--- src/rtl/cam_capture_ctrl_pkg.sv ---
// Shared definitions for the OV7670 capture controller.
// Holds the controller state encoding, the default frame geometry and the
// RGB565 -> RGB332 bit positions used by the byte packer.
package cam_capture_ctrl_pkg;

    typedef enum logic [1:0] {
        IDLE    = 2'd0,
        ARMED   = 2'd1,
        CAPTURE = 2'd2
    } state_t;

    localparam int DEF_WIDTH  = 176;
    localparam int DEF_HEIGHT = 144;
    localparam int DEF_ADDR_W = 15;

    // RGB565 arrives as two bytes: RRRRRGGG then GGGBBBBB.
    // RGB332 keeps R[4:2] and G[5:3] from the first byte, B[4:3] from the second.
    localparam int R_HI = 7;
    localparam int R_LO = 5;
    localparam int G_HI = 2;
    localparam int G_LO = 0;
    localparam int B_HI = 4;
    localparam int B_LO = 3;

endpackage

--- src/rtl/cam_byte_packer.sv ---
// Pairs camera bytes into RGB332 pixels.
// Ports:
//   clk, rst_n  - PCLK and asynchronous active-low reset
//   byte_en     - a camera byte is present on d this cycle
//   clear       - line end / capture start: drop any half pixel, back to phase 0
//   d           - camera data byte
//   phase       - 1 while holding the first byte of a pixel
//   pix_valid   - combinational: the second byte is on d now
//   pix_data    - combinational: packed RGB332 pixel, meaningful with pix_valid
module cam_byte_packer
    import cam_capture_ctrl_pkg::*;
(
    input  logic       clk,
    input  logic       rst_n,
    input  logic       byte_en,
    input  logic       clear,
    input  logic [7:0] d,
    output logic       phase,
    output logic       pix_valid,
    output logic [7:0] pix_data
);

    logic [5:0] pix_hi;

    always_ff @(posedge clk or negedge rst_n) begin
        if (!rst_n) begin
            phase  <= 1'b0;
            pix_hi <= 6'd0;
        end else if (clear) begin
            phase <= 1'b0;
        end else if (byte_en) begin
            if (!phase) begin
                pix_hi <= {d[R_HI:R_LO], d[G_HI:G_LO]};
                phase  <= 1'b1;
            end else begin
                phase <= 1'b0;
            end
        end
    end

    assign pix_valid = byte_en & phase;
    assign pix_data  = {pix_hi, d[B_HI:B_LO]};

endmodule

--- src/rtl/cam_capture_ctrl.sv ---
// OV7670 capture sequencer feeding the write port of the frame RAM.
// Frames VSYNC/HREF, packs RGB565 byte pairs to RGB332, generates the
// write address/strobe and reports frame status. Single PCLK domain.
// Ports:
//   CLK, RESET_N       - PCLK, asynchronous active-low reset
//   VSYNC, HREF, D     - camera sync and data
//   START              - one-cycle arm request (honoured only in IDLE)
//   CONTINUOUS         - re-arm after every frame while high
//   W_ADDR/W_DATA/W_EN - registered frame RAM write port
//   BUSY               - high in ARMED or CAPTURE
//   FRAME_DONE         - one-cycle pulse at the end of a captured frame
//   LINE_ERR           - sticky malformed-line flag, cleared by an accepted START
module cam_capture_ctrl
    import cam_capture_ctrl_pkg::*;
#(
    parameter int WIDTH  = DEF_WIDTH,
    parameter int HEIGHT = DEF_HEIGHT,
    parameter int ADDR_W = DEF_ADDR_W
) (
    input  logic              CLK,
    input  logic              RESET_N,
    input  logic              VSYNC,
    input  logic              HREF,
    input  logic [7:0]        D,
    input  logic              START,
    input  logic              CONTINUOUS,
    output logic [ADDR_W-1:0] W_ADDR,
    output logic [7:0]        W_DATA,
    output logic              W_EN,
    output logic              BUSY,
    output logic              FRAME_DONE,
    output logic              LINE_ERR
);

    localparam int XW = $clog2(WIDTH + 1);
    localparam int YW = $clog2(HEIGHT + 1);
    localparam logic [XW-1:0]     X_MAX     = XW'(WIDTH);
    localparam logic [YW-1:0]     Y_MAX     = YW'(HEIGHT);
    localparam logic [ADDR_W-1:0] LINE_STEP = ADDR_W'(WIDTH);

    state_t state;
    state_t state_next;

    logic              vsync_q;
    logic              href_q;
    logic [XW-1:0]     x;
    logic              x_over;     // a pixel arrived after the line was already full
    logic [YW-1:0]     y;
    logic [ADDR_W-1:0] line_base;  // y*WIDTH kept as a running sum

    logic vs_rise;
    logic vs_fall;
    logic href_fall;
    logic capturing;
    logic byte_en;
    logic line_end;
    logic frame_end;
    logic enter_capture;
    logic phase;
    logic pix_valid;
    logic [7:0] pix_data;

    assign vs_rise   = VSYNC & ~vsync_q;
    assign vs_fall   = ~VSYNC & vsync_q;
    assign href_fall = ~HREF & href_q;

    assign capturing     = (state == CAPTURE);
    assign byte_en       = capturing & HREF & ~VSYNC;
    // VSYNC rising while HREF is still high closes the line as well as the frame.
    assign line_end      = capturing & (href_fall | (vs_rise & HREF));
    assign frame_end     = capturing & vs_rise;
    assign enter_capture = (state == ARMED) & vs_fall;

    cam_byte_packer u_packer (
        .clk       (CLK),
        .rst_n     (RESET_N),
        .byte_en   (byte_en),
        .clear     (line_end | enter_capture),
        .d         (D),
        .phase     (phase),
        .pix_valid (pix_valid),
        .pix_data  (pix_data)
    );

    always_ff @(posedge CLK or negedge RESET_N) begin
        if (!RESET_N) begin
            state <= IDLE;
        end else begin
            state <= state_next;
        end
    end

    always_comb begin
        state_next = state;
        unique case (state)
            IDLE:    if (START)   state_next = ARMED;
            ARMED:   if (vs_fall) state_next = CAPTURE;
            CAPTURE: if (vs_rise) state_next = CONTINUOUS ? ARMED : IDLE;
            default: state_next = IDLE;
        endcase
    end

    always_ff @(posedge CLK or negedge RESET_N) begin
        if (!RESET_N) begin
            vsync_q    <= 1'b0;
            href_q     <= 1'b0;
            x          <= '0;
            x_over     <= 1'b0;
            y          <= '0;
            line_base  <= '0;
            W_ADDR     <= '0;
            W_DATA     <= 8'd0;
            W_EN       <= 1'b0;
            BUSY       <= 1'b0;
            FRAME_DONE <= 1'b0;
            LINE_ERR   <= 1'b0;
        end else begin
            vsync_q    <= VSYNC;
            href_q     <= HREF;
            BUSY       <= (state_next != IDLE);
            FRAME_DONE <= frame_end;
            W_EN       <= 1'b0;

            if (enter_capture) begin
                x         <= '0;
                x_over    <= 1'b0;
                y         <= '0;
                line_base <= '0;
            end else if (line_end) begin
                x      <= '0;
                x_over <= 1'b0;
                if (y < Y_MAX) begin
                    y         <= y + 1'b1;
                    line_base <= line_base + LINE_STEP;
                end
            end else if (pix_valid) begin
                W_DATA <= pix_data;
                W_ADDR <= line_base + ADDR_W'(x);
                W_EN   <= (x < X_MAX) && (y < Y_MAX);
                if (x < X_MAX) begin
                    x <= x + 1'b1;
                end else begin
                    x_over <= 1'b1;
                end
            end

            if ((state == IDLE) && START) begin
                LINE_ERR <= 1'b0;
            end else if (line_end && (phase || (x != X_MAX) || x_over)) begin
                LINE_ERR <= 1'b1;
            end
        end
    end

endmodule
--- config.mk ---
export PLATFORM = ihp-sg13g2
export DESIGN_NAME = cam_capture_ctrl
export DESIGN_NICKNAME = d
export VERILOG_FILES = /design/src/rtl/cam_capture_ctrl_pkg.sv /design/src/rtl/cam_byte_packer.sv /design/src/rtl/cam_capture_ctrl.sv
export SDC_FILE = /design/constraint.sdc
export NUM_CORES = 1
export LEC_CHECK = 0
export ABC_AREA = 1
export ABC_CLOCK_PERIOD_IN_PS = 1280
export BUFFER_PORTS_ARGS = -buffer_cell sg13g2_buf_2
export CAP_MARGIN = 10
export CELL_PAD_IN_SITES_DETAIL_PLACEMENT = 1
export CELL_PAD_IN_SITES_GLOBAL_PLACEMENT = 1
export CORE_UTILIZATION = 41
export CTS_CLUSTER_DIAMETER = 150
export DETAILED_ROUTE_END_ITERATION = 10
export PLACE_DENSITY = 0.77
export SKIP_CTS_REPAIR_TIMING = 1
export SYNTH_ARGS = -nofsm -noshare
export SYNTH_HDL_FRONTEND = slang
export SYNTH_SLANG_ARGS = --single-unit
--- constraint.sdc ---
create_clock -name CLK -period 1.28 [get_ports CLK]
set_clock_uncertainty 0.05 [all_clocks]
set_input_delay 0 -clock CLK [delete_from_list [all_inputs] [get_ports CLK]]
set_output_delay 0 -clock CLK [all_outputs]
set_load 0.005 [all_outputs]
# Word-level counts from Yosys, hierarchy flattened
# Index checks and enable logic that the tools add are counted.
dict set report op_classes {
  n_reduce_logical 18
  eq_ne 4
  magnitude_cmp 2
  n_bitwise 19
  muxes 27
  add_sub_neg 4
}
# cell count
set ops {}
lappend ops {{$mux W8} 7}
lappend ops {{$mux W15} 3}
lappend ops {{$add A8 B1 Y8 const B} 2}
lappend ops {{$lt A8 B8 Y1 const B} 2}
lappend ops {{$add A15 B8 Y15} 1}
lappend ops {{$add A15 B8 Y15 const B} 1}
lappend ops {{$mux W1} 13}
lappend ops {{$and A1 B1 Y1} 10}
lappend ops {{$reduce_bool A2 Y1} 5}
lappend ops {{$ne A8 B8 Y1 const B} 1}
lappend ops {{$not A1 Y1} 7}
lappend ops {{$mux W2} 3}
lappend ops {{$pmux W2 S3} 1}
lappend ops {{$reduce_and A2 Y1} 3}
lappend ops {{$reduce_and A3 Y1} 2}
lappend ops {{$reduce_bool A3 Y1} 2}
lappend ops {{$logic_and A1 B1 Y1} 3}
lappend ops {{$ne A3 B3 Y1 const B} 1}
lappend ops {{$eq A2 B1 Y1 const B} 1}
lappend ops {{$eq A2 B2 Y1 const B} 1}
lappend ops {{$logic_not A2 Y1} 1}
lappend ops {{$logic_or A1 B1 Y1} 2}
lappend ops {{$or A1 B1 Y1} 2}
dict set report totals {
  out_inout_bits 27
  elab_cells 89
  reg_bits 70
  inputBits 14
}

# Logic depth before layout (Yosys ltp)
# Gate-level depths: netlist (run 1).
dict set report logic_depth {
  depth_word 8
  mapped_depth 12
  mapped_depth_nobuf 12
}

# Modules after synthesis
# Synthesis (run 1) repeated with hierarchy kept, for this count alone.
dict set report hier_totals {
  hier_cells 344
  hier_area_um2 5550.2
}
# module area_each_um2 instances cells_per_inst seq_area_each_um2
set by_module_without_submodules {}
lappend by_module_without_submodules {cam_capture_ctrl 4991.4 1 310 2890.3}
lappend by_module_without_submodules {cam_byte_packer 558.8 1 34 342.9}

# Worst setup path after synthesis (run 1)
# OpenSTA, ideal clock, no wires.
dict set report synth_timing {
  path_kind {flip-flop to flip-flop}
  from {register x[4]}
  to {register W_ADDR[14]}
  setup_slack_ns 0.083
  required_ns 1.113
  setup_time_ns 0.117
  t_arrival_ns 1.030
  period_less_slack_ns 1.197
  path_stages_with_launch 11
  n_path_buf 0
  cell_sequence {dfrbpq_1 nand2_1 nand2_1 nand3_1 nand3_1 nand3_1 nor3_2 nand2_1 nand2_1 nand3_1 nand2_1}
}
dict set report synth_via {
  elab_chain_len 1
}
# item line
set synth_rtl {}
lappend synth_rtl {{start, declared} cam_capture_ctrl.sv:46} ;# logic [XW-1:0] x;
lappend synth_rtl {{start signal, assigned} cam_capture_ctrl.sv:141} ;# x <= x + 1'b1;
lappend synth_rtl {{$add A15 B8 Y15} cam_capture_ctrl.sv:138} ;# W_ADDR <= line_base + ADDR_W'(x);
lappend synth_rtl {{end signal, assigned} cam_capture_ctrl.sv:138}
lappend synth_rtl {{end, declared} cam_capture_ctrl.sv:27} ;# output logic [ADDR_W-1:0] W_ADDR,
# No other way between the ends.
# A chain may end at the register's enable or synchronous reset.

# Worst setup path after layout (run 1)
dict set report layout_timing {
  from {register state[1]}
  to {register W_ADDR[0]}
}
dict set report layout_via {
  elab_chain_len 5
  elab_cells_between_ends 10
  cone_classes {2 x eq/ne; 7 x bitwise; 1 x reduce/logical}
}
# item line
set layout_rtl {}
lappend layout_rtl {{start, declared} cam_capture_ctrl.sv:41} ;# state_t state;
lappend layout_rtl {{start signal, assigned} cam_capture_ctrl.sv:89} ;# state <= state_next;
lappend layout_rtl {{$eq A2 B2 Y1} cam_capture_ctrl.sv:67} ;# assign capturing = (state == CAPTURE);
lappend layout_rtl {{$and A1 B1 Y1 (2 in a row)} cam_capture_ctrl.sv:68} ;# assign byte_en = capturing & HREF & ~VSYNC;
lappend layout_rtl {{$and A1 B1 Y1} cam_byte_packer.sv:41} ;# assign pix_valid = byte_en & phase;
lappend layout_rtl {{$reduce_and A3 Y1 (no source line) (*)} n/a}
# Mark *: on every way between the ends. The rest lies on a longest branch, timed or not.

==> impl_metrics.ini, run 1 <==
[run_status]
status = complete, but fails checks
violations = max-fanout violations

[yosys]
syn_area_per_cell_um2 = 16.1
synth_area_leader_cell = dfrbpq_1
synth_most_common_cell = dfrbpq_1
synthMuxAreaShare_pct = 0.987
synth-compound-area-share_pct = 10.0
synth-main-ff-cell = dfrbpq_1
synthXorXnorAreaFrac_pct = 2.11
yosysTopAreaCellShare_pct = 58.6
syn_inst = 342
synth-simple-area-share_pct = 22.4
syn_area_um2 = 5520
synth_warnings = 1
synth_comb_area_leader = simple AND/OR/NAND/NOR gates
syn-num-nets = 356
synth_cell_types = 24
yosysSeqAreaShare_pct = 58.6
ys_ff_latch = 66
synth_top_cells_by_count = 66 x dfrbpq_1, 54 x nor2_1, 50 x inv_1
synth_area_leaders = dfrbpq_1 59%, nor2_1 7.1%, a21oi_1 6.4%

[die]
die-area_um2 = 22800
die_w_um = 151
tapCellCount = 0
coreArea_um2 = 13100
die_h_um = 151
ioPinCount = 41
start_util_pct = 42.0
rows = 30

[routing]
dr.pass1.iters = 4
avgRoutedWirePerCell_um = 23.5
vias = 2693
wl_um = 11300
drc = 0
postRouteAntennaNets = 0
drt-initial-drc-count = 119
via_per_inst = 5.60

[min_path]
hold_depth = 2
hold_start = HREF
hold_class = input port to register

[clock_tree]
clk_pin_slew_ps = 30
numCtsBuffers = 17
clockRootBuffer = buf_4
clock_path_buffers = 2
clock_latency_ps = 340
htreeDepth = 4
cts_tree = done
clock_sinks = 66

[layout]
fin_area_um2 = 7300
drive_above_1_share_pct = 27.2
area_growth_pct = 32.3
final_util_pct = 55.6
diodes = 0
nets = 483

[timing]
max_freq_ghz = 0.787
drv_fanout = 1
finalHoldViolations = 0
post-route-min-period_ps = 1270
finalCritPeriodShare_pct = 99.3
finalWorstSetupSlack_ps = 8.89
slew_violations = 0
tightest_slew_ps = 234
rsz0062_at_grt = true
max-slew-margin-rel_pct = 90.7
setup_violations = 0

[power_and_ir_drop]
p_int_mw = 5.10
combPwrFrac_pct = 17.4
switching_power_mw = 1.44
seqPwrFrac_pct = 58.3
max-vdd-ir-drop_uv = 8250
clkPwrFrac_pct = 24.3
finalPower_mw = 6.54
switching_share_pct = 22.0
leakage_nw = 365
power_density_nw_per_um2 = 896

[grt]
grtUsageTotal_pct = 6.38
grt_antenna_before_repair = 0
metal4_usage_pct = 0
grt_busiest_layer = Metal2
use_metal3_pct = 9.95
grt.overflow.total = 0
grt_max_degree = 17
grt_pass1_wl_um = 16300
first_global_vias = 2761
grt.metal2_usage_pct = 16.3

[critical_path]
ff2ff_path_depth = 10
critPathMaxFanout = 7
crit_type = register to register
worstSetupStartpointType = register
crit_path_start = state[1]
endpoint_kind = register
cp.arrival_ps = 1440
r2r_start = state[1]
crit_required_ps = 1450

[place]
gp_congestion = 0.452
portBuffers = 40
dp_slack_ps = -90.8
placed_cell_area_um2 = 6150
dp_hpwl_um = 7780

[job]
max_cap_viol_count = 0
[cells by family (layout without fill, tap and decap cells)]
family                    Yosys count  in the layout
DFF                                66             66
xor gates and xnor gates            8              8
AOI/OAI and AO/OA                  60             60
muxes                               3              3
buffers and inverters              57            196
and+or+nand+nor                   148            148
[per-layer routing]
| layer | vias to the layer above | routed length (µm) |
|---|---|---|
| Metal1 | 1432 | - |
| Metal2 | 1247 | 6740 |
| Metal3 | 14 | 4510 |
| Metal4 | 0 | 63 |
| Metal5 | - | 0 |
[power by group through the flow]
| stage | sequential (mW) | clock [mW] | combinational [mW] |
|---|---|---|---|
| after floorplan | 3.77 | 0 | 0.525 |
| after global placement | 3.79 | 0 | 0.948 |
| after detailed placement | 3.81 | 0 | 0.978 |
| after CTS | 3.78 | 1.62 | 0.995 |
| after global routing | 3.85 | 1.72 | 1.28 |
| final | 3.81 | 1.59 | 1.14 |
[stage by stage]
| stage | hold WS (ps) | std cells | TNS [ps] |
|---|---|---|---|
| final | 88.3 | 481 | 0 |
| after CTS | -293 | 444 | -223 |
| after detailed placement | 60.2 | 413 | -165 |
| after floorplan | -17.8 | 342 | 0 |
| after global placement | 61.4 | 413 | 0 |
| after global routing | 60.9 | 481 | -1220 |
[worst paths after layout]
kind / end / slack (ps)
max: W_ADDR[0] / 9
min: href_q / 90
max reg2reg: W_ADDR[0] / 9
min reg2reg: x[3] / 240
max in group asynchronous: W_ADDR[14] / 490
min in group asynchronous: line_base[8] / 160
[layout make-up]
cell class                      instances  area [µm²]
Multi-Input combinational cell        219        2090
Inverter                               50         290
Fill cell                             877        5820
Timing Repair Buffer                  115        1210
Sequential cell                        66        3240
Clock buffer                           17         392
Clock inverter                         14        76.2
[placed cells by master, fill, tap and decap left out, types with 4 or more instances in the layout]
cell           netlist  routed
nor2_2               3      15
inv_1               50      54
o21ai_1             19      19
nand2_2              1      11
xnor2_1              7       7
dlygate4sd3_1        0      14
buf_2                0      50
nor3_1              14       9
nand4_1              4       4
nand2_1             43      33
a21oi_1             39      37
nor2_1              54      42
buf_8                0      20
nor3_2               5      10
buf_1                7      43
inv_2                0      10
dfrbpq_1            66      60
dfrbpq_2             0       6
nand3_1             14      14
[registers in the layout, indices dropped and copies added, names as in the netlist]
signal	flops
W_ADDR	15
line_base	11
W_DATA	8
x	8
y	8
u_packer.pix_hi	6
state	2
BUSY	1
FRAME_DONE	1
LINE_ERR	1
W_EN	1
href_q	1
u_packer.phase	1
vsync_q	1
x_over	1
[worst max-delay path, stage by stage (launching register included)]
cell	delay, ps
dfrbpq_2	190
inv_2	30
nor2_2	80
inv_2	50
nor3_2	130
inv_1	80
nor2_2	90
buf_2	100
buf_8	90
buf_4	110
mux2_1	150
No activity file was read; power rests on OpenSTA's default activity.
==> inputs of run 2 (changes only) <==
--- a/config.mk
+++ b/config.mk
@@ -6,15 +6,15 @@
 export NUM_CORES = 1
 export LEC_CHECK = 0
 export ABC_AREA = 1
-export ABC_CLOCK_PERIOD_IN_PS = 1280
+export ABC_CLOCK_PERIOD_IN_PS = 1320
 export BUFFER_PORTS_ARGS = -buffer_cell sg13g2_buf_2
 export CAP_MARGIN = 10
 export CELL_PAD_IN_SITES_DETAIL_PLACEMENT = 1
 export CELL_PAD_IN_SITES_GLOBAL_PLACEMENT = 1
-export CORE_UTILIZATION = 41
+export CORE_UTILIZATION = 45
 export CTS_CLUSTER_DIAMETER = 150
 export DETAILED_ROUTE_END_ITERATION = 10
-export PLACE_DENSITY = 0.77
+export PLACE_DENSITY = 0.8
 export SKIP_CTS_REPAIR_TIMING = 1
 export SYNTH_ARGS = -nofsm -noshare
 export SYNTH_HDL_FRONTEND = slang
==> constraint.sdc (replaced) <==
create_clock -name CLK -period 1.32 [get_ports CLK]
set_clock_uncertainty 0.05 [all_clocks]
set_input_delay 0 -clock CLK [delete_from_list [all_inputs] [get_ports CLK]]
set_output_delay 0 -clock CLK [all_outputs]
set_load 0.005 [all_outputs]
==> run 2 against run 1 <==
  * The run still ends with max-fanout violations unresolved
  * Routed wire length shrank 0.39%
  * Fmax shrank 1.7%
  * Sequential cell count unchanged
  * Critical path type unchanged
  * Highest routed layer is now Metal5
==> impl_metrics.ini, run 2 (synthesis gave the netlist of run 1 again) <==
[timing]
max-slew-margin-rel_pct = 91.4
slew_violations = 0
finalWorstSetupSlack_ps = 26.6
finalCritPeriodShare_pct = 98.0
max_freq_ghz = 0.773
setup_violations = 0
rsz0062_at_grt = true
tightest_slew_ps = 217
finalHoldViolations = 0
drv_fanout = 1
post-route-min-period_ps = 1290
whs_ps = 38.1

[grt]
grt_max_degree = 17
grt.overflow.total = 0
grtUsageTotal_pct = 7.18
grt_pass1_wl_um = 17300
grt_antenna_before_repair = 0
first_global_vias = 2745

[clock_tree]
clk_pin_slew_ps = 30
htreeDepth = 4
clock_latency_ps = 330
numCtsBuffers = 17
cts_tree = done
clock_path_buffers = 2
clockRootBuffer = buf_4
clock_sinks = 66

[routing]
via_per_inst = 5.52
dr.pass1.iters = 4
drt-initial-drc-count = 137
wl_um = 11300
postRouteAntennaNets = 0
avgRoutedWirePerCell_um = 23.3
vias = 2672
drc = 0

[place]
dp_hpwl_um = 8110
portBuffers = 40
gp_congestion = 0.474
dp_slack_ps = 21.8
dp_cells = 418

[power_and_ir_drop]
switching_power_mw = 1.35
max-vdd-ir-drop_uv = 13900
power_density_nw_per_um2 = 879
switching_share_pct = 21.5
clkPwrFrac_pct = 24.5
leakage_nw = 272
seqPwrFrac_pct = 58.8
p_int_mw = 4.90
combPwrFrac_pct = 16.7

[critical_path]
worstSetupStartpointType = register
r2r_start = x[5]
ff2ff_path_depth = 10
crit_type = register to register
cp.arrival_ps = 1450
crit_path_start = x[5]
critical_path.top_delay_family = simple AND/OR/NAND/NOR gates
endpoint_kind = register
timing.critical_path.mode_cell = nand3_1
critPathBufInv = 1
critPathMaxFanout = 4
r2r_end = W_ADDR[12]
path_cells = nand2_1 > nand2_2 > nand3_1 > nand3_1 > nand3_1 > nor3_2 > buf_1 > nor2_1 > o21ai_1 > o21ai_1
slowest_delay_ps = 200
slowest_stage = dfrbpq_2
crit_required_ps = 1480
regToRegSetupSlack_ps = 30

[job]
max_cap_viol_count = 0

[layout]
drive_above_1_share_pct = 21.1
final_common_cell = dfrbpq_1
diodes = 0
largest_reg_flops = 15
area_growth_pct = 28.9
fin_cells = 484
largestRegisters = W_ADDR: 15 flops, line_base: 11 flops
nets = 486
final_cell_mix = 62 x dfrbpq_1, 58 x inv_1, 56 x buf_1
regMostFlops = W_ADDR

[min_path]
holdPathEnd = u_packer.phase
hold_depth = 6
hold_start = HREF
hold_class = input port to register

[die]
coreArea_um2 = 11700
rows = 28
die-area_um2 = 21200
die_w_um = 146
tapCellCount = 0
start_util_pct = 47.2
die_h_um = 146
ioPinCount = 41

[run_status]
status = complete, but fails checks
violations = max-fanout violations
[run 2: cell count changes in the layout (fill, tap and decap cells not counted), sizes merged]
cell / previous run / this run
buf: 118 / 121
[run 2: power by group through the flow]
stage / sequential (mW) / clock (mW) / combinational, mW
floorplan: 3.65 / 0 / 0.509
global placement: 3.67 / 0 / 0.924
detailed placement: 3.70 / 0 / 0.965
CTS: 3.67 / 1.56 / 0.977
global route: 3.72 / 1.65 / 1.19
finish: 3.68 / 1.53 / 1.04
[run 2: metrics by stage]
stage | power, mW | cell area (µm²) | util [%] | TNS [ps]
6_report | 6.25 | 7110 | 60.9 | 0
3_5_place_dp | 4.66 | 6150 | 52.6 | 0
3_3_place_gp | 4.59 | 6150 | 52.6 | 0
5_1_grt | 6.56 | 7110 | 60.9 | -481
4_1_cts | 6.21 | 6620 | 56.6 | 0
2_1_floorplan | 4.16 | 5520 | - | 0
[run 2: worst min-delay path: cells and delay by family]
kind                   cells  cell delay, ps
buffers and inverters      3             180
and+or+nand+nor            3             180
[run 2: worst max path at each step]
stage | to | slack [ps] | depth (start not counted)
after global routing | y[4] | -60 | 10
after CTS | y[4] | 2 | 10
after global placement | line_base[13] | 100 | 12
after detailed placement | y[4] | 20 | 10
final | W_ADDR[12] | 30 | 10
after floorplan | W_ADDR[14] | 120 | 10
[run 2: area by class of cell]
cell class                      instances  area (µm²)
Multi-Input combinational cell        219        2040
Fill cell                             797        4570
Sequential cell                        66        3240
Timing Repair Buffer                  118        1070
Clock buffer                           17         392
Clock inverter                         14        76.2
Inverter                               50         290
[run 2: metal layers]
layer   vias up  global-route usage (%)  routed length, µm
Metal4        2                       0                104
Metal2     1221                    19.7               6700
Metal5        -                       0                 18
Metal1     1428                       -                  -
Metal3       21                    10.2               4450
==> inputs of run 3 (changes only) <==
--- a/config.mk
+++ b/config.mk
@@ -6,16 +6,17 @@
 export NUM_CORES = 1
 export LEC_CHECK = 0
 export ABC_AREA = 1
-export ABC_CLOCK_PERIOD_IN_PS = 1320
+export ABC_CLOCK_PERIOD_IN_PS = 1600
 export BUFFER_PORTS_ARGS = -buffer_cell sg13g2_buf_2
 export CAP_MARGIN = 10
 export CELL_PAD_IN_SITES_DETAIL_PLACEMENT = 1
 export CELL_PAD_IN_SITES_GLOBAL_PLACEMENT = 1
-export CORE_UTILIZATION = 45
+export CORE_UTILIZATION = 49
 export CTS_CLUSTER_DIAMETER = 150
 export DETAILED_ROUTE_END_ITERATION = 10
-export PLACE_DENSITY = 0.8
+export PLACE_DENSITY = 0.87
 export SKIP_CTS_REPAIR_TIMING = 1
 export SYNTH_ARGS = -nofsm -noshare
 export SYNTH_HDL_FRONTEND = slang
+export SYNTH_HIERARCHICAL = 1
 export SYNTH_SLANG_ARGS = --single-unit
==> constraint.sdc (replaced) <==
create_clock -name CLK -period 1.6 [get_ports CLK]
set_clock_uncertainty 0.05 [all_clocks]
set_input_delay 0 -clock CLK [delete_from_list [all_inputs] [get_ports CLK]]
set_output_delay 0 -clock CLK [all_outputs]
set_load 0.005 [all_outputs]
==> run 3 against run 2 <==
  * The flow finishes with violations (max-fanout violations, negative setup slack)
  * Register-to-register slack worse by 30 ps
  * Sequential share of layout area up 2.0 points
  * Clock-buffer cell count unchanged
  * Critical path depth up 1
  * Critical path type unchanged
  * Largest power group unchanged
==> impl_metrics.ini, run 3 <==
[power_and_ir_drop]
finalPower_mw = 4.82
seqPwrFrac_pct = 59.1
max-vdd-ir-drop_uv = 8460
p_int_mw = 3.78
switching_share_pct = 21.4
clkPwrFrac_pct = 26.2
switching_power_mw = 1.03
power_density_nw_per_um2 = 708
leakage_nw = 240
combPwrFrac_pct = 14.7

[layout]
final_cell_mix = 66 x dfrbpq_1, 66 x nand2_1, 56 x inv_1
nets = 453
drive_above_1_share_pct = 17.5
final_util_pct = 62.8
fillers = 727
regMostFlops = W_ADDR
diodes = 0
largest_reg_flops = 15
largestRegisters = W_ADDR: 15 flops, line_base: 11 flops
fin_area_um2 = 6800
area_growth_pct = 22.6

[critical_path]
crit_type = register to register
endpoint_kind = register
cp.arrival_ps = 1760
r2r_start = state[1]
crit_required_ps = 1750
critPathMaxFanout = 6
crit_path_start = state[1]
worstSetupStartpointType = register

[yosys]
synth_warnings = 4
synthMuxAreaShare_pct = 2.62
syn_area_per_cell_um2 = 16.1
synth_comb_area_leader = simple AND/OR/NAND/NOR gates
synth_cell_types = 27
synth_top_cells_by_count = 66 x dfrbpq_1, 66 x nand2_1, 42 x inv_1
yosysTopAreaCellShare_pct = 58.3
synth-simple-area-share_pct = 24.3
synth_area_leader_cell = dfrbpq_1
yosysSeqAreaShare_pct = 58.3
syn_area_um2 = 5550
synth-compound-area-share_pct = 7.65
ys_ff_latch = 66
syn-num-nets = 358
syn_inst = 344
synthXorXnorAreaFrac_pct = 1.05
synth-main-ff-cell = dfrbpq_1
synth_area_leaders = dfrbpq_1 58%, nand2_1 8.6%, nor2_1 5.0%

[grt]
grt_pass1_wl_um = 17200
grtUsageTotal_pct = 7.75
grt.overflow.total = 0
grt_max_degree = 17
first_global_vias = 2715
grt_antenna_before_repair = 0

[timing]
max_freq_ghz = 0.623
setup-tns-final_ps = -3.99
slew_violations = 0
finalCritPeriodShare_pct = 100
drv_fanout = 1
setup_violations = 1
finalHoldViolations = 0
post-route-min-period_ps = 1600
tightest_slew_ps = 242
max-slew-margin-rel_pct = 90.4
finalWorstSetupSlack_ps = -3.99

[clock_tree]
clock_latency_ps = 330
clock_path_buffers = 2
clock_sinks = 66
htreeDepth = 4
clk_pin_slew_ps = 30
cts_tree = done
clockRootBuffer = buf_4
numCtsBuffers = 17

[die]
rows = 27
ioPinCount = 41
die_h_um = 141
die_w_um = 141
start_util_pct = 51.3
die-area_um2 = 20000
coreArea_um2 = 10800
tapCellCount = 0

[routing]
via_per_inst = 5.89
postRouteAntennaNets = 0
wl_metal2_um = 6510
dr.pass1.iters = 4
wl_um = 11100
drc = 0
route.metal4.wl_um = 197
avgRoutedWirePerCell_um = 24.7
drt-initial-drc-count = 124
dr_wl_metal3_um = 4440
vias = 2658

[place]
gp_congestion = 0.465
dp_hpwl_um = 8070
portBuffers = 40
placed_cell_area_um2 = 6080

[job]
max_cap_viol_count = 0

[run_status]
status = complete, but fails checks
violations = max-fanout violations, negative setup slack

[min_path]
hold_start = HREF
hold_class = input port to register
## run 3: metrics by stage
stage / cells / hold WS (ps) / setup WS (ps)
floorplan: 344 / -17.8 / 255
global placement: 404 / 57.5 / 239
detailed placement: 404 / 59.6 / 51.8
CTS: 435 / -289 / 33.0
global route: 451 / 77.7 / -117
finish: 451 / 101 / -3.99
## run 3: kinds of logic (layout without fill, tap and decap cells)
logic type,count (synthesis),in the layout
AO/OA/AOI/OAI,46,46
buffers and inverters,55,162
multiplexers,8,8
flip-flops,66,66
AND/OR/NAND/NOR,165,165
XOR/XNOR,4,4
## run 3: layout make-up
type                       count  area, µm²  share of cell area, %
clock inverter                14       76.2                   1.12
sequential                    66       3230                   47.5
multi-input combinational    223       1980                   29.2
inverter                      48        279                   4.11
clock buffer                  17        392                   5.76
timing repair buffer          83        836                   12.3
## run 3: final timing paths
kind / slack, ps / endpoint / cells past startpoint
min in group asynchronous: 160 / y[2] / 2
max in group asynchronous: 800 / W_DATA[5] / 4
worst min-delay path: 100 / href_q / 2
worst max-delay path: -4 / x[7] / 11
worst min register to register: 240 / W_ADDR[4] / 2
worst max register to register: -4 / x[7] / 11
## run 3: routing by layer
| layer | up-vias | global-route usage [%] | part of all wire [%] |
|---|---|---|---|
| Metal2 | 1250 | 20.5 | 58 |
| Metal5 | - | 0 | 0 |
| Metal3 | 39 | 11.5 | 40 |
| Metal1 | 1369 | - | - |
| Metal4 | 0 | 0 | 1.8 |
## run 3: power groups by stage
stage               logic, mW  registers [mW]  clock network (mW)
floorplan               0.395            2.83                   0
detailed placement      0.659            2.86                   0
finish                  0.709            2.85                1.26
CTS                     0.670            2.84                1.27
global placement        0.626            2.85                   0
global route            0.805            2.88                1.36
## run 3: critical path, stage by stage (launching register included)
cell      delay (ps)
dfrbpq_1         210
inv_4             40
nor4_2           150
nand2_1          110
inv_1            120
nor2b_2          160
inv_2             80
nor2_1           130
inv_1            100
nor2_1           130
nand2_1          100
a21oi_1           90
